<file path="src/rtl/ifq_pkg.sv">
// Shared definitions for the IF/ID fetch queue: the bubble instruction,
// the default-width queue entry type and the occupancy-width helper.
package ifq_pkg;

    // addi x0, x0, 0 -- presented to decode whenever the queue is empty
    localparam logic [31:0] IFQ_NOP_INST = 32'h0000_0013;

    localparam int IFQ_XLEN = 64;
    localparam int IFQ_ILEN = 32;

    // One queue slot at the default widths: PC in the upper bits, instruction below
    typedef struct packed {
        logic [IFQ_XLEN-1:0] pc;
        logic [IFQ_ILEN-1:0] inst;
    } ifq_entry_t;

    // Occupancy runs 0..depth inclusive, so it needs clog2(depth+1) bits
    function automatic int ifq_cnt_w(input int depth);
        return $clog2(depth + 1);
    endfunction

endpackage

</file>
<file path="src/rtl/ifq_ptr.sv">
// Wrap-around pointer for the fetch queue. The width is clog2(DEPTH) with
// DEPTH a power of two, so the natural binary overflow is the modulo-DEPTH wrap.
module ifq_ptr #(
    parameter int PW = 2
) (
    input  logic          clk,
    input  logic          rst_n,
    input  logic          i_clr,
    input  logic          i_inc,
    output logic [PW-1:0] o_ptr
);

    logic [PW-1:0] r_ptr;

    // Pointer register: clear has priority over increment
    always_ff @(posedge clk or negedge rst_n) begin
        if (!rst_n) begin
            r_ptr <= '0;
        end else if (i_clr) begin
            r_ptr <= '0;
        end else if (i_inc) begin
            r_ptr <= r_ptr + PW'(1);
        end
    end

    assign o_ptr = r_ptr;

endmodule

</file>
<file path="src/rtl/fetch_queue_if_id.sv">
// IF/ID boundary implemented as a DEPTH-entry circular instruction queue.
// Optional macro IFQ_FULL_PUSHPOP_EN: when defined, a full queue accepts a
// push in the same cycle decode pops, at the cost of an out_ready->in_ready path.
//
// Handshake: a transfer happens on a rising edge where valid and ready are
// both high and no flush is requested; valid never waits on ready, and the
// producer holds its data until the transfer completes.
module fetch_queue_if_id
    import ifq_pkg::*;
#(
    parameter int               DEPTH    = 4,
    parameter int               XLEN     = 64,
    parameter int               ILEN     = 32,
    parameter logic [ILEN-1:0]  NOP_INST = ILEN'(IFQ_NOP_INST)
) (
    input  logic                          clk,
    input  logic                          rst_n,
    input  logic                          clear,
    input  logic                          bj_en,
    input  logic                          trap_en,
    input  logic                          in_valid,
    output logic                          in_ready,
    input  logic [ILEN-1:0]               inst_in,
    input  logic [XLEN-1:0]               pc_in,
    output logic                          out_valid,
    input  logic                          out_ready,
    output logic [ILEN-1:0]               inst_out,
    output logic [XLEN-1:0]               pc_out,
    output logic [ifq_cnt_w(DEPTH)-1:0]   count
);

    localparam int PW = $clog2(DEPTH);
    localparam int CW = ifq_cnt_w(DEPTH);
    localparam logic [CW-1:0] FULL_CNT = CW'(DEPTH);

    typedef struct packed {
        logic [XLEN-1:0] pc;
        logic [ILEN-1:0] inst;
    } entry_t;

    entry_t          r_mem [DEPTH];
    logic [CW-1:0]   r_count;
    logic [PW-1:0]   w_wr_ptr;
    logic [PW-1:0]   w_rd_ptr;
    logic            w_flush;
    logic            w_not_full;
    logic            w_push;
    logic            w_pop;
    entry_t          w_head;

    // Any redirect source empties the queue and wins over push/pop
    assign w_flush    = clear | bj_en | trap_en;
    assign w_not_full = (r_count != FULL_CNT);

`ifdef IFQ_FULL_PUSHPOP_EN
    assign in_ready = w_not_full | (out_ready & ~w_flush);
`else
    assign in_ready = w_not_full;
`endif

    assign out_valid = (r_count != '0);
    assign w_push    = in_valid & in_ready & ~w_flush;
    assign w_pop     = out_valid & out_ready & ~w_flush;

    ifq_ptr #(.PW(PW)) u_wr_ptr (
        .clk   (clk),
        .rst_n (rst_n),
        .i_clr (w_flush),
        .i_inc (w_push),
        .o_ptr (w_wr_ptr)
    );

    ifq_ptr #(.PW(PW)) u_rd_ptr (
        .clk   (clk),
        .rst_n (rst_n),
        .i_clr (w_flush),
        .i_inc (w_pop),
        .o_ptr (w_rd_ptr)
    );

    // Storage write: slots are not reset, only the count says what is live
    always_ff @(posedge clk) begin
        if (w_push) begin
            r_mem[w_wr_ptr] <= '{pc: pc_in, inst: inst_in};
        end
    end

    // Occupancy: flush empties; simultaneous push and pop leaves it unchanged
    always_ff @(posedge clk or negedge rst_n) begin
        if (!rst_n) begin
            r_count <= '0;
        end else if (w_flush) begin
            r_count <= '0;
        end else begin
            r_count <= r_count + CW'(w_push) - CW'(w_pop);
        end
    end

    assign count  = r_count;
    assign w_head = r_mem[w_rd_ptr];

    // Head presentation: bubble instruction and zero PC when nothing is queued
    always_comb begin
        inst_out = NOP_INST;
        pc_out   = '0;
        if (out_valid) begin
            inst_out = w_head.inst;
            pc_out   = w_head.pc;
        end
    end

    a_no_overflow: assert property (@(posedge clk) disable iff (!rst_n)
        !(w_push && !w_not_full && !w_pop))
        else $error("push into full fetch queue");

    a_no_underflow: assert property (@(posedge clk) disable iff (!rst_n)
        !(w_pop && (r_count == '0)))
        else $error("pop from empty fetch queue");

endmodule

</file>
<file path="config.mk">
export PLATFORM = ihp-sg13g2
export DESIGN_NAME = fetch_queue_if_id
export DESIGN_NICKNAME = d
export VERILOG_FILES = /design/src/rtl/ifq_pkg.sv /design/src/rtl/ifq_ptr.sv /design/src/rtl/fetch_queue_if_id.sv
export SDC_FILE = /design/constraint.sdc
export NUM_CORES = 1
export LEC_CHECK = 0
export CAP_MARGIN = 10
export CELL_PAD_IN_SITES_DETAIL_PLACEMENT = 1
export CELL_PAD_IN_SITES_GLOBAL_PLACEMENT = 1
export CORE_UTILIZATION = 55
export CTS_BUF_LIST = sg13g2_buf_8
export CTS_CLUSTER_DIAMETER = 50
export DETAILED_ROUTE_END_ITERATION = 10
export DONT_BUFFER_PORTS = 1
export HOLD_SLACK_MARGIN = 0.15
export PLACE_DENSITY_LB_ADDON = 0.3
export SYNTH_ARGS = -nofsm -noshare
export SYNTH_HDL_FRONTEND = slang
export SYNTH_SLANG_ARGS = --single-unit
</file>
<file path="constraint.sdc">
create_clock -name clk -period 1.35 [get_ports clk]
set_input_delay 0.0675 -clock clk [delete_from_list [all_inputs] [get_ports clk]]
set_output_delay 0.0675 -clock clk [all_outputs]
set_load 0.02 [all_outputs]
</file>
<file path="ihp-sg13g2_excerpts/config.mk">
# From ihp-sg13g2/config.mk (excerpt)
# A value set with ?= is a default, which the design's own settings replace.
export DONT_USE_CELLS += \
sg13g2_lgcp_1 \
sg13g2_sighold \
sg13g2_slgcp_1 \
sg13g2_dfrbp_2
export CORE_MARGIN ?= 17.5
export PLACE_DENSITY ?= 0.65
export MIN_ROUTING_LAYER    ?= Metal2
export MAX_ROUTING_LAYER    ?= Metal5
</file>
<file path="ihp-sg13g2_excerpts/tech.lef">
# From ihp-sg13g2/lef/sg13g2_tech.lef (excerpt)
LAYER Metal1
  TYPE ROUTING ;
  DIRECTION HORIZONTAL ;
  PITCH 0.42 ;
  WIDTH 0.16 ;
END Metal1
LAYER Metal2
  TYPE ROUTING ;
  DIRECTION VERTICAL ;
  PITCH 0.48 ;
  WIDTH 0.20 ;
END Metal2
LAYER Metal3
  TYPE ROUTING ;
  DIRECTION HORIZONTAL ;
  PITCH 0.42 ;
  WIDTH 0.20 ;
END Metal3
LAYER Metal4
  TYPE ROUTING ;
  DIRECTION VERTICAL ;
  PITCH 0.48 ;
  WIDTH 0.20 ;
END Metal4
LAYER Metal5
  TYPE ROUTING ;
  DIRECTION HORIZONTAL ;
  PITCH 0.42 ;
  WIDTH 0.20 ;
END Metal5
# From ihp-sg13g2/lef/sg13g2_stdcell.lef (excerpt)
SITE CoreSite
  CLASS CORE ;
  SIZE 0.48 BY 3.78 ;
END CoreSite
</file>
<file path="ihp-sg13g2_excerpts/setRC.tcl">
# From ihp-sg13g2/setRC.tcl (excerpt)
# Resistance in kohm and capacitance in pF, per um of wire. Final timing uses extracted values instead.
set_layer_rc -layer Metal2 -resistance 2.53519E-03 -capacitance 1.69121E-04
set_layer_rc -layer Metal3 -resistance 1.54329E-03 -capacitance 1.82832E-04
set_layer_rc -layer Metal4 -resistance 6.31424E-04 -capacitance 1.66454E-04
set_layer_rc -layer Metal5 -resistance 6.84051E-04 -capacitance 8.57431E-05
set_wire_rc -signal -resistance 2.07259E-03 -capacitance 1.73072E-04
set_wire_rc -clock -resistance 2.48603E-03 -capacitance 1.44812E-04
</file>
<file path="ihp-sg13g2_excerpts/cells.lib">
/* An excerpt, not the whole library; the values are those that the flow read. It holds, for a
   selection of cell families, the type with the most total area after synthesis (run 1). Some cells
   of the worst setup path after synthesis (run 1) are included. Some of that path's arcs have their
   delay table, with only the index points near the path's slews and loads. Where several tables fit
   an arc's edges, the slowest sets its delay; tables that set no delay on this path are left out.
   Everything else is left out. */
/* ihp-sg13g2/lib/sg13g2_stdcell_typ_1p20V_25C.lib */
library (sg13g2_stdcell_typ_1p20V_25C) {
  delay_model : table_lookup;
  capacitive_load_unit (1,pf);
  leakage_power_unit : "1pW";
  time_unit : "1ns";
  voltage_unit : "1V";
  nom_temperature : 25;
  nom_voltage : 1.2;
  operating_conditions (sg13g2_stdcell_typ_1p20V_25C) {
    process : 1;
    temperature : 25;
    voltage : 1.2;
  }
  lu_table_template (TIMING_DELAY_7x7ds1) {
    variable_1 : input_net_transition;
    variable_2 : total_output_net_capacitance;
  }
  cell (sg13g2_a21oi_2) {
    area : 14.5152;
    pin (Y) {
      direction : "output";
      function : "!((A1*A2)+B1)";
      timing () {
        related_pin : "A2";
        timing_sense : negative_unate;
        timing_type : combinational;
        cell_rise (TIMING_DELAY_7x7ds1) {
          index_1 ("0.0186, 0.0966");
          index_2 ("0.001, 0.0468");
          values ( \
            "0.0509954, 0.185723", \
            "0.0785486, 0.218856" \
          );
        }
      }
    }
    pin (A1) {
      direction : "input";
      capacitance : 0.00581304;
    }
    pin (A2) {
      direction : "input";
      capacitance : 0.00608028;
    }
    pin (B1) {
      direction : "input";
      capacitance : 0.00564011;
    }
  }
  cell (sg13g2_and2_1) {
    area : 9.072;
    cell_leakage_power : 137.61;
    pin (X) {
      direction : "output";
      function : "(A*B)";
    }
    pin (A) {
      direction : "input";
      capacitance : 0.00254256;
    }
    pin (B) {
      direction : "input";
      capacitance : 0.00253612;
    }
  }
  cell (sg13g2_and4_1) {
    area : 14.5152;
    pin (X) {
      direction : "output";
      function : "(A*B*C*D)";
      timing () {
        related_pin : "D";
        timing_sense : positive_unate;
        timing_type : combinational;
        cell_rise (TIMING_DELAY_7x7ds1) {
          index_1 ("0.0186, 0.0966, 0.174");
          index_2 ("0.001, 0.0234, 0.039");
          values ( \
            "0.139669, 0.222515, 0.268042", \
            "0.167619, 0.250848, 0.296248", \
            "0.188147, 0.272422, 0.317811" \
          );
        }
      }
    }
    pin (A) {
      direction : "input";
      capacitance : 0.00236977;
    }
    pin (B) {
      direction : "input";
      capacitance : 0.00249579;
    }
    pin (C) {
      direction : "input";
      capacitance : 0.00249119;
    }
    pin (D) {
      direction : "input";
      capacitance : 0.00249915;
    }
  }
  cell (sg13g2_buf_8) {
    area : 23.5872;
    cell_leakage_power : 692.69;
    pin (X) {
      direction : "output";
      function : "A";
      timing () {
        related_pin : "A";
        timing_sense : positive_unate;
        timing_type : combinational;
        cell_rise (TIMING_DELAY_7x7ds1) {
          index_1 ("0.0186, 0.0966, 0.174");
          index_2 ("0.001, 0.1872");
          values ( \
            "0.0558704, 0.128711", \
            "0.0936785, 0.167695", \
            "0.118276, 0.194256" \
          );
        }
      }
    }
    pin (A) {
      direction : "input";
      capacitance : 0.00856578;
    }
  }
  cell (sg13g2_dfrbpq_1) {
    area : 48.9888;
    cell_leakage_power : 510.516;
    pin (Q) {
      direction : "output";
      function : "IQ";
    }
    pin (CLK) {
      direction : "input";
      capacitance : 0.00276968;
    }
    pin (D) {
      direction : "input";
      capacitance : 0.00141962;
    }
    pin (RESET_B) {
      direction : "input";
      capacitance : 0.00508666;
    }
    ff (IQ,IQN) {
      clear : "RESET_B'";
      clocked_on : "CLK";
      next_state : "D";
    }
  }
  cell (sg13g2_mux2_1) {
    area : 18.144;
    cell_leakage_power : 246.339;
    pin (X) {
      direction : "output";
      function : "(!S*A0)+(S*A1)";
      timing () {
        related_pin : "S";
        timing_sense : negative_unate;
        timing_type : combinational;
        when : "(A0 * !A1)";
        cell_fall (TIMING_DELAY_7x7ds1) {
          index_1 ("0.0186, 0.0966");
          index_2 ("0.001, 0.0234");
          values ( \
            "0.138607, 0.204684", \
            "0.171992, 0.237997" \
          );
        }
      }
    }
    pin (A0) {
      direction : "input";
      capacitance : 0.00278055;
    }
    pin (A1) {
      direction : "input";
      capacitance : 0.00288461;
    }
    pin (S) {
      direction : "input";
      capacitance : 0.00505031;
    }
  }
  cell (sg13g2_nor2_2) {
    area : 10.8864;
    pin (Y) {
      direction : "output";
      function : "!(A+B)";
      timing () {
        related_pin : "A";
        timing_sense : negative_unate;
        timing_type : combinational;
        cell_fall (TIMING_DELAY_7x7ds1) {
          index_1 ("0.0186, 0.0966");
          index_2 ("0.001, 0.0234");
          values ( \
            "0.0236448, 0.0508169", \
            "0.0488899, 0.091966" \
          );
        }
      }
    }
    pin (A) {
      direction : "input";
      capacitance : 0.00580332;
    }
    pin (B) {
      direction : "input";
      capacitance : 0.00560432;
    }
  }
  cell (sg13g2_or2_1) {
    area : 9.072;
    cell_leakage_power : 114.895;
    pin (X) {
      direction : "output";
      function : "(A+B)";
    }
    pin (A) {
      direction : "input";
      capacitance : 0.00246875;
    }
    pin (B) {
      direction : "input";
      capacitance : 0.00229712;
    }
  }
}
</file>
Word-level counts from Yosys, hierarchy flattened
Memory sizes are Yosys's and may differ from the RTL's.
Index checks and enable logic that the tools add are counted.
{ "totals": {"reg_bits": 7, "ramBits": 384, "in_bits": 103, "out_inout_bits": 101, "word_cells": 28, "memories": 1} }
{ "mem_list": {"columns": ["name", "depth", "width", "read_ports", "rd_ports_with_merged_regs", "wr", "line_no", "source"], "rows": [
  ["r_mem", 4, 96, 1, 0, 1, "fetch_queue_if_id.sv:41", "entry_t r_mem [DEPTH];"]
]} }
{ "classes": {"n_addsub": 4, "n_eq_ne": 1, "muxes": 9, "bitwise": 7, "reduce_logical": 3} }
{ "ops": {"columns": ["operator", "n"], "rows": [
  ["64-bit two-way mux", 1],
  ["32-bit two-way mux", 1],
  ["2-bit two-way mux", 4],
  ["2-bit by 1-bit adder with 2-bit output, second input constant", 2],
  ["1-bit AND", 4],
  ["2-bit nonzero test", 2],
  ["3-bit by 1-bit adder with 3-bit output", 1],
  ["3-bit two-way mux", 1],
  ["3-bit != test, second input constant", 1],
  ["3-bit nonzero test", 1],
  ["3-bit by 1-bit subtractor with 3-bit output", 1],
  ["1-bit two-way mux", 2],
  ["1-bit bitwise OR", 2],
  ["1-bit NOT", 1]
]} }

Depth between registers and ports, before layout
Gate-level depths: netlist (run 1).
{ "logic_depth": {"depth_word": 7, "mapped_depth": 8, "depth_no_buf": 5} }

Cells and area by module
Synthesis (run 1) repeated with hierarchy kept, for this count alone.
{ "unflattened": {"cells_unflattened": 1093, "hier_area_um2": 32385.2} }
{ "modules_own_cells": {"columns": ["module", "instances", "cells_each", "area_per_inst_um2", "seq_area_each_um2"], "rows": [
  ["fetch_queue_if_id", 1, 1077, 32055.0, 18958.7],
  ["ifq_ptr", 2, 8, 165.1, 98.0]
]} }

Worst setup path before layout (run 1)
Ideal clock, no wire load.
{ "synth_path": {"path_type": "register -> register", "from": "register r_count[0], in the netlist count[0]", "to": "memory r_mem[1][66] (netlist name)", "arrival_ns": 1.113, "required_time_ns": 1.228, "slack_ns": 0.115, "stages_incl_launch_ff": 9, "period_less_slack_ns": 1.235, "cell_sequence": "dfrbpq_1 buf_8 nor2_2 a21oi_2 and4_1 buf_8 buf_16 buf_8 mux2_1"} }
{ "synth_between": {"elab_chain_len": 5} }
{ "synth_lines": {"columns": ["item", "line_no", "source"], "rows": [
  ["from (decl)", "fetch_queue_if_id.sv:42", "logic [CW-1:0] r_count;"],
  ["from (signal assigned)", "fetch_queue_if_id.sv:95", "r_count <= r_count + CW'(w_push) - CW'(w_pop);"],
  ["3-bit != test", "fetch_queue_if_id.sv:53", "assign w_not_full = (r_count != FULL_CNT);"],
  ["1-bit AND (2 in series)", "fetch_queue_if_id.sv:62", "assign w_push = in_valid & in_ready & ~w_flush;"],
  ["1-bit two-way mux", "fetch_queue_if_id.sv:83", "if (w_push) begin"],
  ["1-bit two-way mux (implied by the code)", "fetch_queue_if_id.sv:84", "r_mem[w_wr_ptr] <= '{pc: pc_in, inst: inst_in};"],
  ["to (decl)", "fetch_queue_if_id.sv:41", null]
]} }
No other way between the ends.

Worst setup path in the final report (run 1)
{ "layout_path": {"from": "register u_rd_ptr.r_ptr[0], in the netlist u_rd_ptr.o_ptr[0]", "to": "output pc_out[13]"} }
{ "layout_between": {"elab_chain_len": 2} }
{ "layout_lines": {"columns": ["item", "line_no", "source"], "rows": [
  ["from (decl)", "ifq_ptr.sv:13", "logic [PW-1:0] r_ptr;"],
  ["from (signal assigned)", "ifq_ptr.sv:22", "r_ptr <= r_ptr + PW'(1);"],
  ["memory 4 x 96 bit", null, null],
  ["64-bit two-way mux", "fetch_queue_if_id.sv:106", "if (out_valid) begin"],
  ["to (decl)", "fetch_queue_if_id.sv:28", "output logic [XLEN-1:0] pc_out,"]
]} }
No other way between the ends.

Cells and area after synthesis (run 1), for the excerpt's cell types
{ "synth_cells_by_type": {"columns": ["cell", "n", "area_um2"], "rows": [
  ["dfrbpq_1", 391, 19154.6],
  ["mux2_1", 384, 6967.3],
  ["and2_1", 93, 843.7],
  ["buf_8", 26, 613.3],
  ["or2_1", 5, 45.4],
  ["and4_1", 2, 29.0],
  ["a21oi_2", 1, 14.5],
  ["nor2_2", 1, 10.9],
  ["types not in the excerpt (23)", 189, 4679.3],
  ["all cells", 1092, 32357.9]
]} }

Worst setup path after synthesis (run 1), arc by arc
Ideal clock, no wire load.
{ "synth_launch": {"path_type": "register -> register", "launch_clk_at_ns": 0.0000} }
{ "synth_arcs": {"columns": ["cell", "pins", "edge_in_out", "input_transition_ns", "load_pF", "cell_delay_ns"], "rows": [
  ["dfrbpq_1", "CLK -> Q", "rise -> rise", 0.0000, 0.0287, 0.2272],
  ["buf_8", "A -> X", "rise -> rise", 0.1244, 0.0346, 0.1160],
  ["nor2_2", "A -> Y", "rise -> fall", 0.0352, 0.0116, 0.0435],
  ["a21oi_2", "A2 -> Y", "fall -> rise", 0.0319, 0.0195, 0.1106],
  ["and4_1", "D -> X", "rise -> rise", 0.1076, 0.0087, 0.1992],
  ["buf_8", "A -> X", "rise -> rise", 0.0617, 0.0696, 0.1038],
  ["buf_16", "A -> X", "rise -> rise", 0.0490, 0.0618, 0.0828],
  ["buf_8", "A -> X", "rise -> rise", 0.0305, 0.0510, 0.0812],
  ["mux2_1", "S -> X", "rise -> fall", 0.0390, 0.0014, 0.1486]
]} }
{ "synth_path_end": {"arrival_ns": 1.1129, "required_time_ns": 1.2284, "slack_ns": 0.1154} }

==> impl_metrics.csv, run 1 <==
group,metric,value,unit
run_status,status,"finished, final reports clean",
worst_setup_path,path_buf_inv,3,
pwr,peakVddDrop,6.58,mV
placed_design,numPortBuffers,0,
min_path,holdPathEnd,"u_rd_ptr.o_ptr[0]",
sta,fmax,767,MHz
route,wl_metal4,528,um
sta,clock_skew,0.0172,ns
min_path,min-delay-start,"clear",
sta,final-hold-violation-count,0,
sta,rsz0062_at_grt,"yes",
sta,post-route-min-period,1.30,ns
logic_synthesis,synth_xor_area_share,0.224,%
logic_synthesis,synth_compound_area_share,0.263,%
worst_setup_path,cp.arrival,1.24,ns
floorplanning,core_area,57600,um^2
sta,finalMaxSlewViolations,0,
run,cap_viol_max_count,0,
cells_and_area,nNetsFinal,1813,
worst_setup_path,crit_slowest_cell,"mux4_1",
worst_setup_path,crit_path_max_fanout,7,
logic_synthesis,synth_comb_area_leader,"multiplexers",
sta,worst_pin_slew,0.288,ns
route,drt_first_pass_iters,4,
worst_setup_path,reg2regPathDepth,6,
route,ant_nets,0,
floorplanning,nWellTaps,0,
sta,setup_violations,0,
route,highest_layer,"Metal5",
logic_synthesis,syn_area_per_cell,29.6,um^2
clocking,cts.sinks,391,
route,wl_metal3,25500,um
logic_synthesis,ys_warn_count,1,
global_route,grt_pass1_wl,91700,um
worst_setup_path,worst_path_most_repeated_cell,"buf_8",
cells_and_area,syn_to_final_growth,22.9,%
floorplanning,ioPinCount,204,
floorplanning,dieArea,77000,um^2
logic_synthesis,ys_types,31,
clocking,cts_buffers,65,
cells_and_area,drive_gt1_share,14.1,%
logic_synthesis,syn_area,32400,um^2
global_route,first_global_vias,11700,
worst_setup_path,crit_path_max_incr_delay,0.26,ns
pwr,pwr_density_cell,658,nW/um^2
floorplanning,chipHeight,278,um
placed_design,place_area,35800,um^2
worst_setup_path,start_kind,"flop",
worst_setup_path,cp.required,1.28,ns
worst_setup_path,path_class,"reg -> out",
cells_and_area,layout_commonest_cell,"dfrbpq_1",
min_path,min_path_cells,3,
clocking,cts_tree,"done",
clocking,path_clk_slew,0.03,ns
global_route,grt.overflow.total,0,
floorplanning,start_util,56.2,%
worst_setup_path,worstReg2RegStart,"count[2]",
route,wl,61100,um
clocking,clkLatencyLatePin,0.31,ns
cells_and_area,final_area,39800,um^2
logic_synthesis,ys_ff_latch,391,
route,drc,0,
cells_and_area,num_antenna_cells,0,
worst_setup_path,r2r_end,"r_mem[1][48]",
global_route,grtUsageTotal,10.3,%
sta,slew_headroom,88.5,%
clocking,clockRootBuffer,"buf_8",
logic_synthesis,synthMuxAreaShare,32.8,%
placed_design,dp_hpwl,43900,um
global_route,antenna_found_initial,0,
placed_design,gp_congestion,0.506,
pwr,p_leak,1270,nW
logic_synthesis,ys.flop_type,"dfrbpq_1",
worst_setup_path,critPathCaptureType,"primary output",
global_route,grt_max_degree,9,
worst_setup_path,r2r_slack,0.07,ns
route,dr.first_iter.drc_count,404,
worst_setup_path,crit_family,"buffers and inverters",
sta,drv_fanout,0,
logic_synthesis,synth_seq_area_share,59.2,%
cells_and_area,post-route-util,69.0,%
logic_synthesis,synth-simple-area-share,3.53,%
clocking,htree_levels,3,
route,wl_per_cell,35.2,um
worst_setup_path,crit_chain,"buf_8 -> buf_8 -> buf_2 -> mux4_1 -> and2_1",
logic_synthesis,synthCells,1092,
sta,fin_crit_sh,96.5,%
floorplanning,placementRows,63,
sta,tns,0,ns
route,num_vias,10100,
pwr,total_power,26.2,mW
route,wl_metal2,35100,um
cells_and_area,layout_common_cells,"dfrbpq_1, mux2_1, tiehi, buf_8, dlygate4sd3_1",
min_path,hold_class,"in -> reg",
sta,hold_ws,0.185,ns
clocking,clockBufferDepth,3,
route,viasPerCell,5.85,
floorplanning,die_w,278,um
-- through the flow --
stage | setup slack (ns) | instances
floorplan | 0.115 | 1475
global placement | -0.0117 | 1534
detailed placement | -0.0394 | 1534
CTS | 0.0101 | 1730
global route | -0.0281 | 1736
finish | 0.0468 | 1736
-- cell families (layout without fill, tap and decap cells) --
group                     Yosys count  after routing
DFF                               391            391
buffers and inverters              85            346
xor gates and xnor gates            5              5
AOI/OAI and AO/OA                   8              8
muxes                             480            480
and+or+nand+nor                   122            122
other                               1            384
-- where the power goes --
part | switching (mW) | internal (mW) | total (mW)
Clock | 3.07 | 4.03 | 7.10
Combinational | 0.698 | 1.17 | 1.87
Sequential | 0.340 | 16.9 | 17.2
Total | 4.10 | 22.1 | 26.2
-- area by class of cell --
class | instances | area, um^2
sequential | 391 | 19200
fill | 2902 | 17800
multi-input combinational | 615 | 12000
timing repair buffer | 250 | 3960
tie | 384 | 2790
clock buffer | 73 | 1720
clock inverter | 20 | 131
inverter | 3 | 18.1
-- registers in the layout, summed over array words and instances (netlist names) --
name	count
r_mem	384
count	3
u_rd_ptr.o_ptr	2
u_wr_ptr.o_ptr	2
-- cells in the mapped netlist (3+ instances only) --
| library cell | count | area (um^2) |
|---|---|---|
| nand2_1 | 4 | 29.0 |
| buf_4 | 15 | 218 |
| or2_1 | 5 | 45.4 |
| inv_1 | 3 | 16.3 |
| xnor2_1 | 3 | 43.5 |
| buf_2 | 27 | 245 |
| nor2b_1 | 3 | 27.2 |
| dfrbpq_1 | 391 | 19200 |
| mux2_1 | 384 | 6970 |
| mux4_1 | 96 | 3660 |
| a21oi_1 | 4 | 36.3 |
| buf_8 | 26 | 613 |
| and2_1 | 93 | 844 |
| buf_1 | 12 | 87.1 |
| nor2_1 | 5 | 36.3 |
-- worst max path at each step --
stage,startpoint,endpoint,slack (ns),cells after the start
2_1_floorplan,count[0],r_mem[1][66],0.12,8
3_3_place_gp,count[0],r_mem[3][39],-0.01,7
3_5_place_dp,count[1],r_mem[0][64],-0.04,6
4_1_cts,count[0],r_mem[3][45],0.01,7
5_1_grt,u_rd_ptr.o_ptr[0],pc_out[33],-0.03,5
6_report,u_rd_ptr.o_ptr[0],pc_out[13],0.05,5
-- tightest hold or removal path, delay by kind of cell --
family	cells	cell delay, ns
buffers and inverters	1	0.18
AND/OR/NAND/NOR	2	0.20
-- what timing repair did --
action	4_1_cts	5_1_grt
resized for setup	64	35
setup buffers	1	6
hold buffers	102	0
pin swaps	1	8
hold endpoints to repair	398	0
endpoints found under the setup margin	117	137
-- layer usage --
metal | GRT usage, % | up-vias
Metal2 | 26.1 | 4718
Metal3 | 15.8 | 106
Metal5 | 0 | -
Metal1 | - | 5319
Metal4 | 0.0950 | 4
Power figures use the tool's default switching activity.
==> inputs of run 2 (changes only) <==
--- a/config.mk
+++ b/config.mk
@@ -8,7 +8,7 @@
 export CAP_MARGIN = 10
 export CELL_PAD_IN_SITES_DETAIL_PLACEMENT = 1
 export CELL_PAD_IN_SITES_GLOBAL_PLACEMENT = 1
-export CORE_UTILIZATION = 55
+export CORE_UTILIZATION = 50
 export CTS_BUF_LIST = sg13g2_buf_8
 export CTS_CLUSTER_DIAMETER = 50
 export DETAILED_ROUTE_END_ITERATION = 10
==> run 2 against run 1 <==
Against the previous run: the flow now finishes with violations (fanout limit); fmax about the same; sequential power hardly changed; worst hold slack improved by 0.033 ns; critical endpoint is now pc_out[46]; setup slack got worse by 0.00074 ns.
==> impl_metrics.csv, run 2 (synthesis gave the netlist of run 1 again) <==
group,metric,value,unit
worst_setup_path,critPathCaptureType,"primary output",
sta,finalMaxSlewViolations,0,
pwr,pwr-share-clk,30.0,%
pwr,p_seq_share,63.1,%
cells_and_area,drive_gt1_share,17.5,%
floorplanning,core_area,63300,um^2
sta,post-route-min-period,1.30,ns
worst_setup_path,crit_path_max_fanout,7,
cells_and_area,layout_common_cells,"dfrbpq_1, mux2_1, tiehi, buf_8, dlygate4sd3_1",
worst_setup_path,start_kind,"flop",
worst_setup_path,path_class,"reg -> out",
cells_and_area,multi_input_area,12100,um^2
clocking,cts_tree,"done",
clocking,clockBufferDepth,3,
global_route,grtUsageTotal,9.34,%
clocking,clkLatencyLatePin,0.34,ns
run_status,violations,"fanout limit",
floorplanning,chipHeight,289,um
pwr,p_sw,4.35,mW
route,wl_metal4,326,um
sta,fin_crit_sh,96.6,%
route,wl,59500,um
floorplanning,start_util,51.1,%
route,dr.first_iter.drc_count,379,
global_route,first_global_vias,11800,
clocking,path_clk_slew,0.03,ns
global_route,grt_max_degree,17,
global_route,antenna_found_initial,0,
cells_and_area,num_antenna_cells,0,
cells_and_area,layout_commonest_cell,"dfrbpq_1",
pwr,pwr_density_cell,673,nW/um^2
cells_and_area,nNetsFinal,1836,
clocking,cts_buffers,78,
floorplanning,ioPinCount,204,
worst_setup_path,cp.required,1.28,ns
route,wl_metal2,33900,um
route,drt_first_pass_iters,4,
placed_design,gp_congestion,0.517,
sta,drv_fanout,1,
floorplanning,die_w,289,um
worst_setup_path,crit_chain,"buf_8 -> buf_4 -> mux4_1 -> and2_2",
clocking,clockRootBuffer,"buf_8",
sta,slew_headroom,89.1,%
cells_and_area,register_area,19200,um^2
sta,rsz0062_at_grt,"yes",
cells_and_area,final_area,40500,um^2
sta,clock_skew,0.00688,ns
global_route,grt.overflow.total,0,
sta,fmax,767,MHz
worst_setup_path,cp.arrival,1.24,ns
clocking,cts.sinks,391,
run,cap_viol_max_count,0,
sta,final-hold-violation-count,0,
placed_design,numPortBuffers,0,
global_route,grt_pass1_wl,91100,um
route,viasPerCell,5.70,
min_path,hold_class,"in -> reg",
pwr,switching_share,16.0,%
route,num_vias,10100,
pwr,p_leak,1600,nW
cells_and_area,regMostFlops,"r_mem",
sta,worst_pin_slew,0.273,ns
worst_setup_path,crit_family,"buffers and inverters",
sta,setup_violations,0,
route,wl_metal3,25300,um
clocking,htree_levels,4,
cells_and_area,syn_to_final_growth,25.1,%
placed_design,dp_hpwl,43100,um
floorplanning,placementRows,66,
placed_design,place_area,35600,um^2
cells_and_area,nFillCells,3324,
floorplanning,dieArea,83700,um^2
cells_and_area,largest_register_ffs,384,
floorplanning,nWellTaps,0,
route,drc,0,
route,ant_nets,0,
worst_setup_path,path_buf_inv,2,
sta,hold_ws,0.218,ns
worst_setup_path,crit_slowest_cell,"mux4_1",
run_status,status,"finished with violations",
worst_setup_path,crit_path_max_incr_delay,0.27,ns
route,wl_per_cell,33.7,um
pwr,p_comb_share,6.9,%
pwr,p_int,22.9,mW
pwr,peakVddDrop,20.4,mV
[run 2: cell count changes in the layout (fill, tap and decap cells not counted), moves of 3 or more]
cell	before	now
and2_1	55	11
and2_2	38	82
buf_16	5	10
buf_4	37	30
inv_8	0	3
buf_1	33	43
buf_8	116	129
inv_4	1	6
[run 2: worst paths after layout]
check,from,endpoint,slack (ns),depth (start not counted)
worst max-delay path,u_rd_ptr.o_ptr[0],pc_out[46],0.05,4
worst min-delay path,trap_en,r_mem[2][48],0.22,4
worst max register to register,count[1],r_mem[0][31],0.06,8
worst min register to register,r_mem[3][14],r_mem[3][14],0.32,1
max in group asynchronous,rst_n,count[1],0.92,1
min in group asynchronous,rst_n,u_rd_ptr.o_ptr[0],0.41,1
[run 2: worst min-delay path: stages]
cell	delay, ns
or3_1	0.14
nor4_2	0.09
buf_8	0.10
mux2_1	0.09
[run 2: per-stage QoR]
step | worst slack, ns | std cells | util [%] | TNS, ns | power [mW]
after floorplan | 0.115 | 1475 | - | 0 | 18.5
after global placement | 0.0716 | 1537 | 56.2 | 0 | 18.8
after detailed placement | 0.00850 | 1537 | 56.2 | 0 | 18.9
after CTS | -0.00226 | 1760 | 63.3 | -0.00367 | 27.3
after global routing | -0.0788 | 1768 | 63.9 | -4.12 | 28.1
final | 0.0460 | 1768 | 63.9 | 0 | 27.2
[run 2: metal layers]
layer   global-route usage [%]  up-vias  part of all wire, %
Metal5                       0        -                    0
Metal4                  0.0255        0                 0.55
Metal3                    14.6       39                   43
Metal2                    23.6     4673                   57
Metal1                       -     5374                    -
[run 2: what timing repair did]
| item | 4_1_cts | 5_1_grt |
|---|---|---|
| setup buffers | 5 | 8 |
| cloned | 0 | 0 |
| hold buffers | 103 | 0 |
| setup endpoints to repair | 97 | 217 |
| gates resized for setup | 108 | 75 |
| hold endpoints to repair | 398 | 0 |
| pin swaps | 4 | 6 |
[run 2: layout make-up]
type	count	share of cell area (%)
tie cells	384	6.88
repair buffers	260	10.3
flip-flops and latches	391	47.3
clock buffers	86	5.01
clock inverters	29	0.600
inverters	3	0.0448
multi-input cells	615	29.8
[run 2: power groups by stage]
stage / clock, mW / combinational (mW) / sequential, mW
3_5_place_dp: 0 / 1.51 / 17.3
4_1_cts: 8.26 / 1.84 / 17.2
5_1_grt: 8.75 / 2.04 / 17.3
3_3_place_gp: 0 / 1.49 / 17.3
6_report: 8.16 / 1.88 / 17.2
2_1_floorplan: 0 / 1.30 / 17.2
==> inputs of run 3 (changes only) <==
--- a/config.mk
+++ b/config.mk
@@ -15,6 +15,7 @@
 export DONT_BUFFER_PORTS = 1
 export HOLD_SLACK_MARGIN = 0.15
 export PLACE_DENSITY_LB_ADDON = 0.3
+export SETUP_SLACK_MARGIN = 0.2
 export SYNTH_ARGS = -nofsm -noshare
 export SYNTH_HDL_FRONTEND = slang
 export SYNTH_SLANG_ARGS = --single-unit
==> run 3 against run 2 <==
Against the previous run: the run still ends with fanout limit unresolved; clock skew rose by 0.011 ns; wire length up 16%; setup slack got worse by 0.016 ns; final cell count rose by 3.4%; sequential cell count stayed put; fmax fell by 1.2%; sequential power barely moved; power up 2.2%; die area is the same; worst hold slack gained 0.068 ns; combinational power up 9%; clock power increased by 4.8%; critical endpoint is now pc_out[58].
==> impl_metrics.csv, run 3 (synthesis gave the netlist of run 1 again) <==
group,metric,value,unit
worst_setup_path,r2r_end,"r_mem[2][23]",
sta,fmax,758,MHz
min_path,hold_class,"in -> reg",
cells_and_area,post-route-util,70.9,%
floorplanning,placementRows,66,
cells_and_area,layout_commonest_cell,"dfrbpq_1",
cells_and_area,layout_common_cells,"dfrbpq_1, mux2_1, tiehi, buf_8, buf_16",
cells_and_area,nNetsFinal,1895,
sta,fin_crit_sh,97.8,%
clocking,clkLatencyLatePin,0.35,ns
floorplanning,ioPinCount,204,
floorplanning,dieArea,83700,um^2
sta,drv_fanout,1,
worst_setup_path,endpoint,"pc_out[58]",
floorplanning,die_w,289,um
global_route,grt_max_degree,17,
placed_design,gp_congestion,0.510,
worst_setup_path,r2r_slack,0.07,ns
clocking,clockRootBuffer,"buf_8",
pwr,pwr_density_cell,620,nW/um^2
route,wl_metal3,27300,um
route,drc,0,
global_route,grt.overflow.total,0,
cells_and_area,num_antenna_cells,0,
worst_setup_path,path_buf_inv,2,
placed_design,dp_hpwl,43900,um
sta,slew_headroom,88.4,%
clocking,clockBufferDepth,3,
pwr,p_int,23.2,mW
worst_setup_path,start_kind,"flop",
route,drt_first_pass_iters,4,
floorplanning,start_util,51.1,%
cells_and_area,drive_gt1_share,21.8,%
sta,final-hold-violation-count,0,
route,wl,68800,um
placed_design,place_area,35500,um^2
worst_setup_path,cp.required,1.28,ns
pwr,p_leak,1460,nW
clocking,htree_levels,4,
pwr,switching_share,16.5,%
floorplanning,nWellTaps,0,
pwr,p_sw,4.60,mW
sta,finalMaxSlewViolations,0,
pwr,peakVddDrop,10.0,mV
worst_setup_path,worstReg2RegStart,"count[0]",
clocking,cts_buffers,78,
cells_and_area,final_area,44900,um^2
floorplanning,chipHeight,289,um
worst_setup_path,reg2regPathDepth,9,
run,cap_viol_max_count,0,
cells_and_area,regMostFlops,"r_mem",
worst_setup_path,critPathCaptureType,"primary output",
sta,setup_violations,0,
global_route,antenna_found_initial,0,
route,num_vias,10900,
worst_setup_path,critical_path_depth,4,
run_status,status,"finished with violations",
sta,worst_pin_slew,0.291,ns
route,ant_nets,0,
placed_design,numPortBuffers,0,
route,viasPerCell,5.95,
route,wl_per_cell,37.6,um
cells_and_area,syn_to_final_growth,38.7,%
clocking,cts_tree,"done",
sta,rsz0062_at_grt,"yes",
global_route,grtUsageTotal,9.88,%
pwr,pwr-share-clk,30.7,%
pwr,p_seq_share,61.9,%
cells_and_area,largest_register_ffs,384,
sta,post-route-min-period,1.32,ns
clocking,path_clk_slew,0.03,ns
worst_setup_path,worst_path_most_repeated_cell,"buf_8",
worst_setup_path,path_class,"reg -> out",
worst_setup_path,crit_path_max_incr_delay,0.27,ns
worst_setup_path,cp.arrival,1.25,ns
worst_setup_path,startpoint,"u_rd_ptr.o_ptr[0]",
global_route,grt_pass1_wl,95900,um
route,wl_metal2,40500,um
worst_setup_path,crit_family,"multiplexers",
worst_setup_path,crit_chain,"buf_8 -> buf_8 -> mux4_1 -> and2_2",
clocking,cts.sinks,391,
pwr,p_comb_share,7.3,%
floorplanning,core_area,63300,um^2
sta,hold_ws,0.286,ns
worst_setup_path,crit_path_max_fanout,7,
route,wl_metal4,972,um
min_path,min_path_cells,2,
worst_setup_path,crit_slowest_cell,"mux4_1",
sta,clock_skew,0.0181,ns
run_status,violations,"fanout limit",
pwr,total_power,27.8,mW
global_route,first_global_vias,11900,
route,dr.first_iter.drc_count,501,
## run 3: cell types whose count changed in the layout (fill, tap and decap cells not counted), moves of 5 or more
cell | before | now
buf_16 | 10 | 117
and2_2 | 82 | 93
buf_2 | 31 | 13
buf_1 | 43 | 37
and2_1 | 11 | 0
buf_4 | 30 | 10
inv_1 | 14 | 9
## run 3: metrics by stage
stage / TNS (ns) / setup WS [ns] / instances
after detailed placement: 0 / 0.0462 / 1524
after global placement: 0 / 0.0668 / 1524
after floorplan: 0 / 0.193 / 1475
final: 0 / 0.0302 / 1828
after CTS: 0 / 0.00503 / 1788
after global routing: -1.25 / -0.0688 / 1828
## run 3: power by group through the flow
| stage | clock, mW | sequential, mW | combinational [mW] |
|---|---|---|---|
| 3_5_place_dp | 0 | 17.3 | 1.51 |
| 2_1_floorplan | 0 | 17.2 | 1.30 |
| 3_3_place_gp | 0 | 17.3 | 1.50 |
| 4_1_cts | 8.49 | 17.2 | 1.93 |
| 6_report | 8.55 | 17.2 | 2.04 |
| 5_1_grt | 9.07 | 17.3 | 2.19 |
## run 3: what timing repair did
action | 4_1_cts | 5_1_grt
setup buffers | 47 | 40
gates resized for setup | 332 | 138
hold buffers | 101 | 0
endpoints found under the hold margin | 398 | 0
setup endpoints to repair | 430 | 481
pin swaps | 48 | 19
## run 3: area by class of cell
cell class | count | area [um^2]
fillers | 3024 | 18500
inverters | 3 | 21.8
clock buffers | 91 | 2150
flip-flops and latches | 391 | 19200
repair buffers | 319 | 8460
clock inverters | 25 | 201
multi-input cells | 615 | 12100
tie cells | 384 | 2790
## run 3: how the worst min path moves through the flow
stage,from,slack (ns),to
after global routing,pc_in[24],0.25,r_mem[2][56]
after CTS,inst_in[11],0.25,r_mem[0][11]
after floorplan,rst_n,0.16,count[2]
after global placement,rst_n,0.18,count[2]
after detailed placement,rst_n,0.18,count[2]
final,inst_in[5],0.29,r_mem[0][5]
## run 3: layer usage
| metal | vias to the layer above | global-route usage [%] | share of wire [%] |
|---|---|---|---|
| Metal1 | 5491 | - | - |
| Metal4 | 2 | 0.245 | 1.4 |
| Metal2 | 5268 | 25.8 | 59 |
| Metal3 | 115 | 14.6 | 40 |
| Metal5 | - | 0 | 0.0015 |
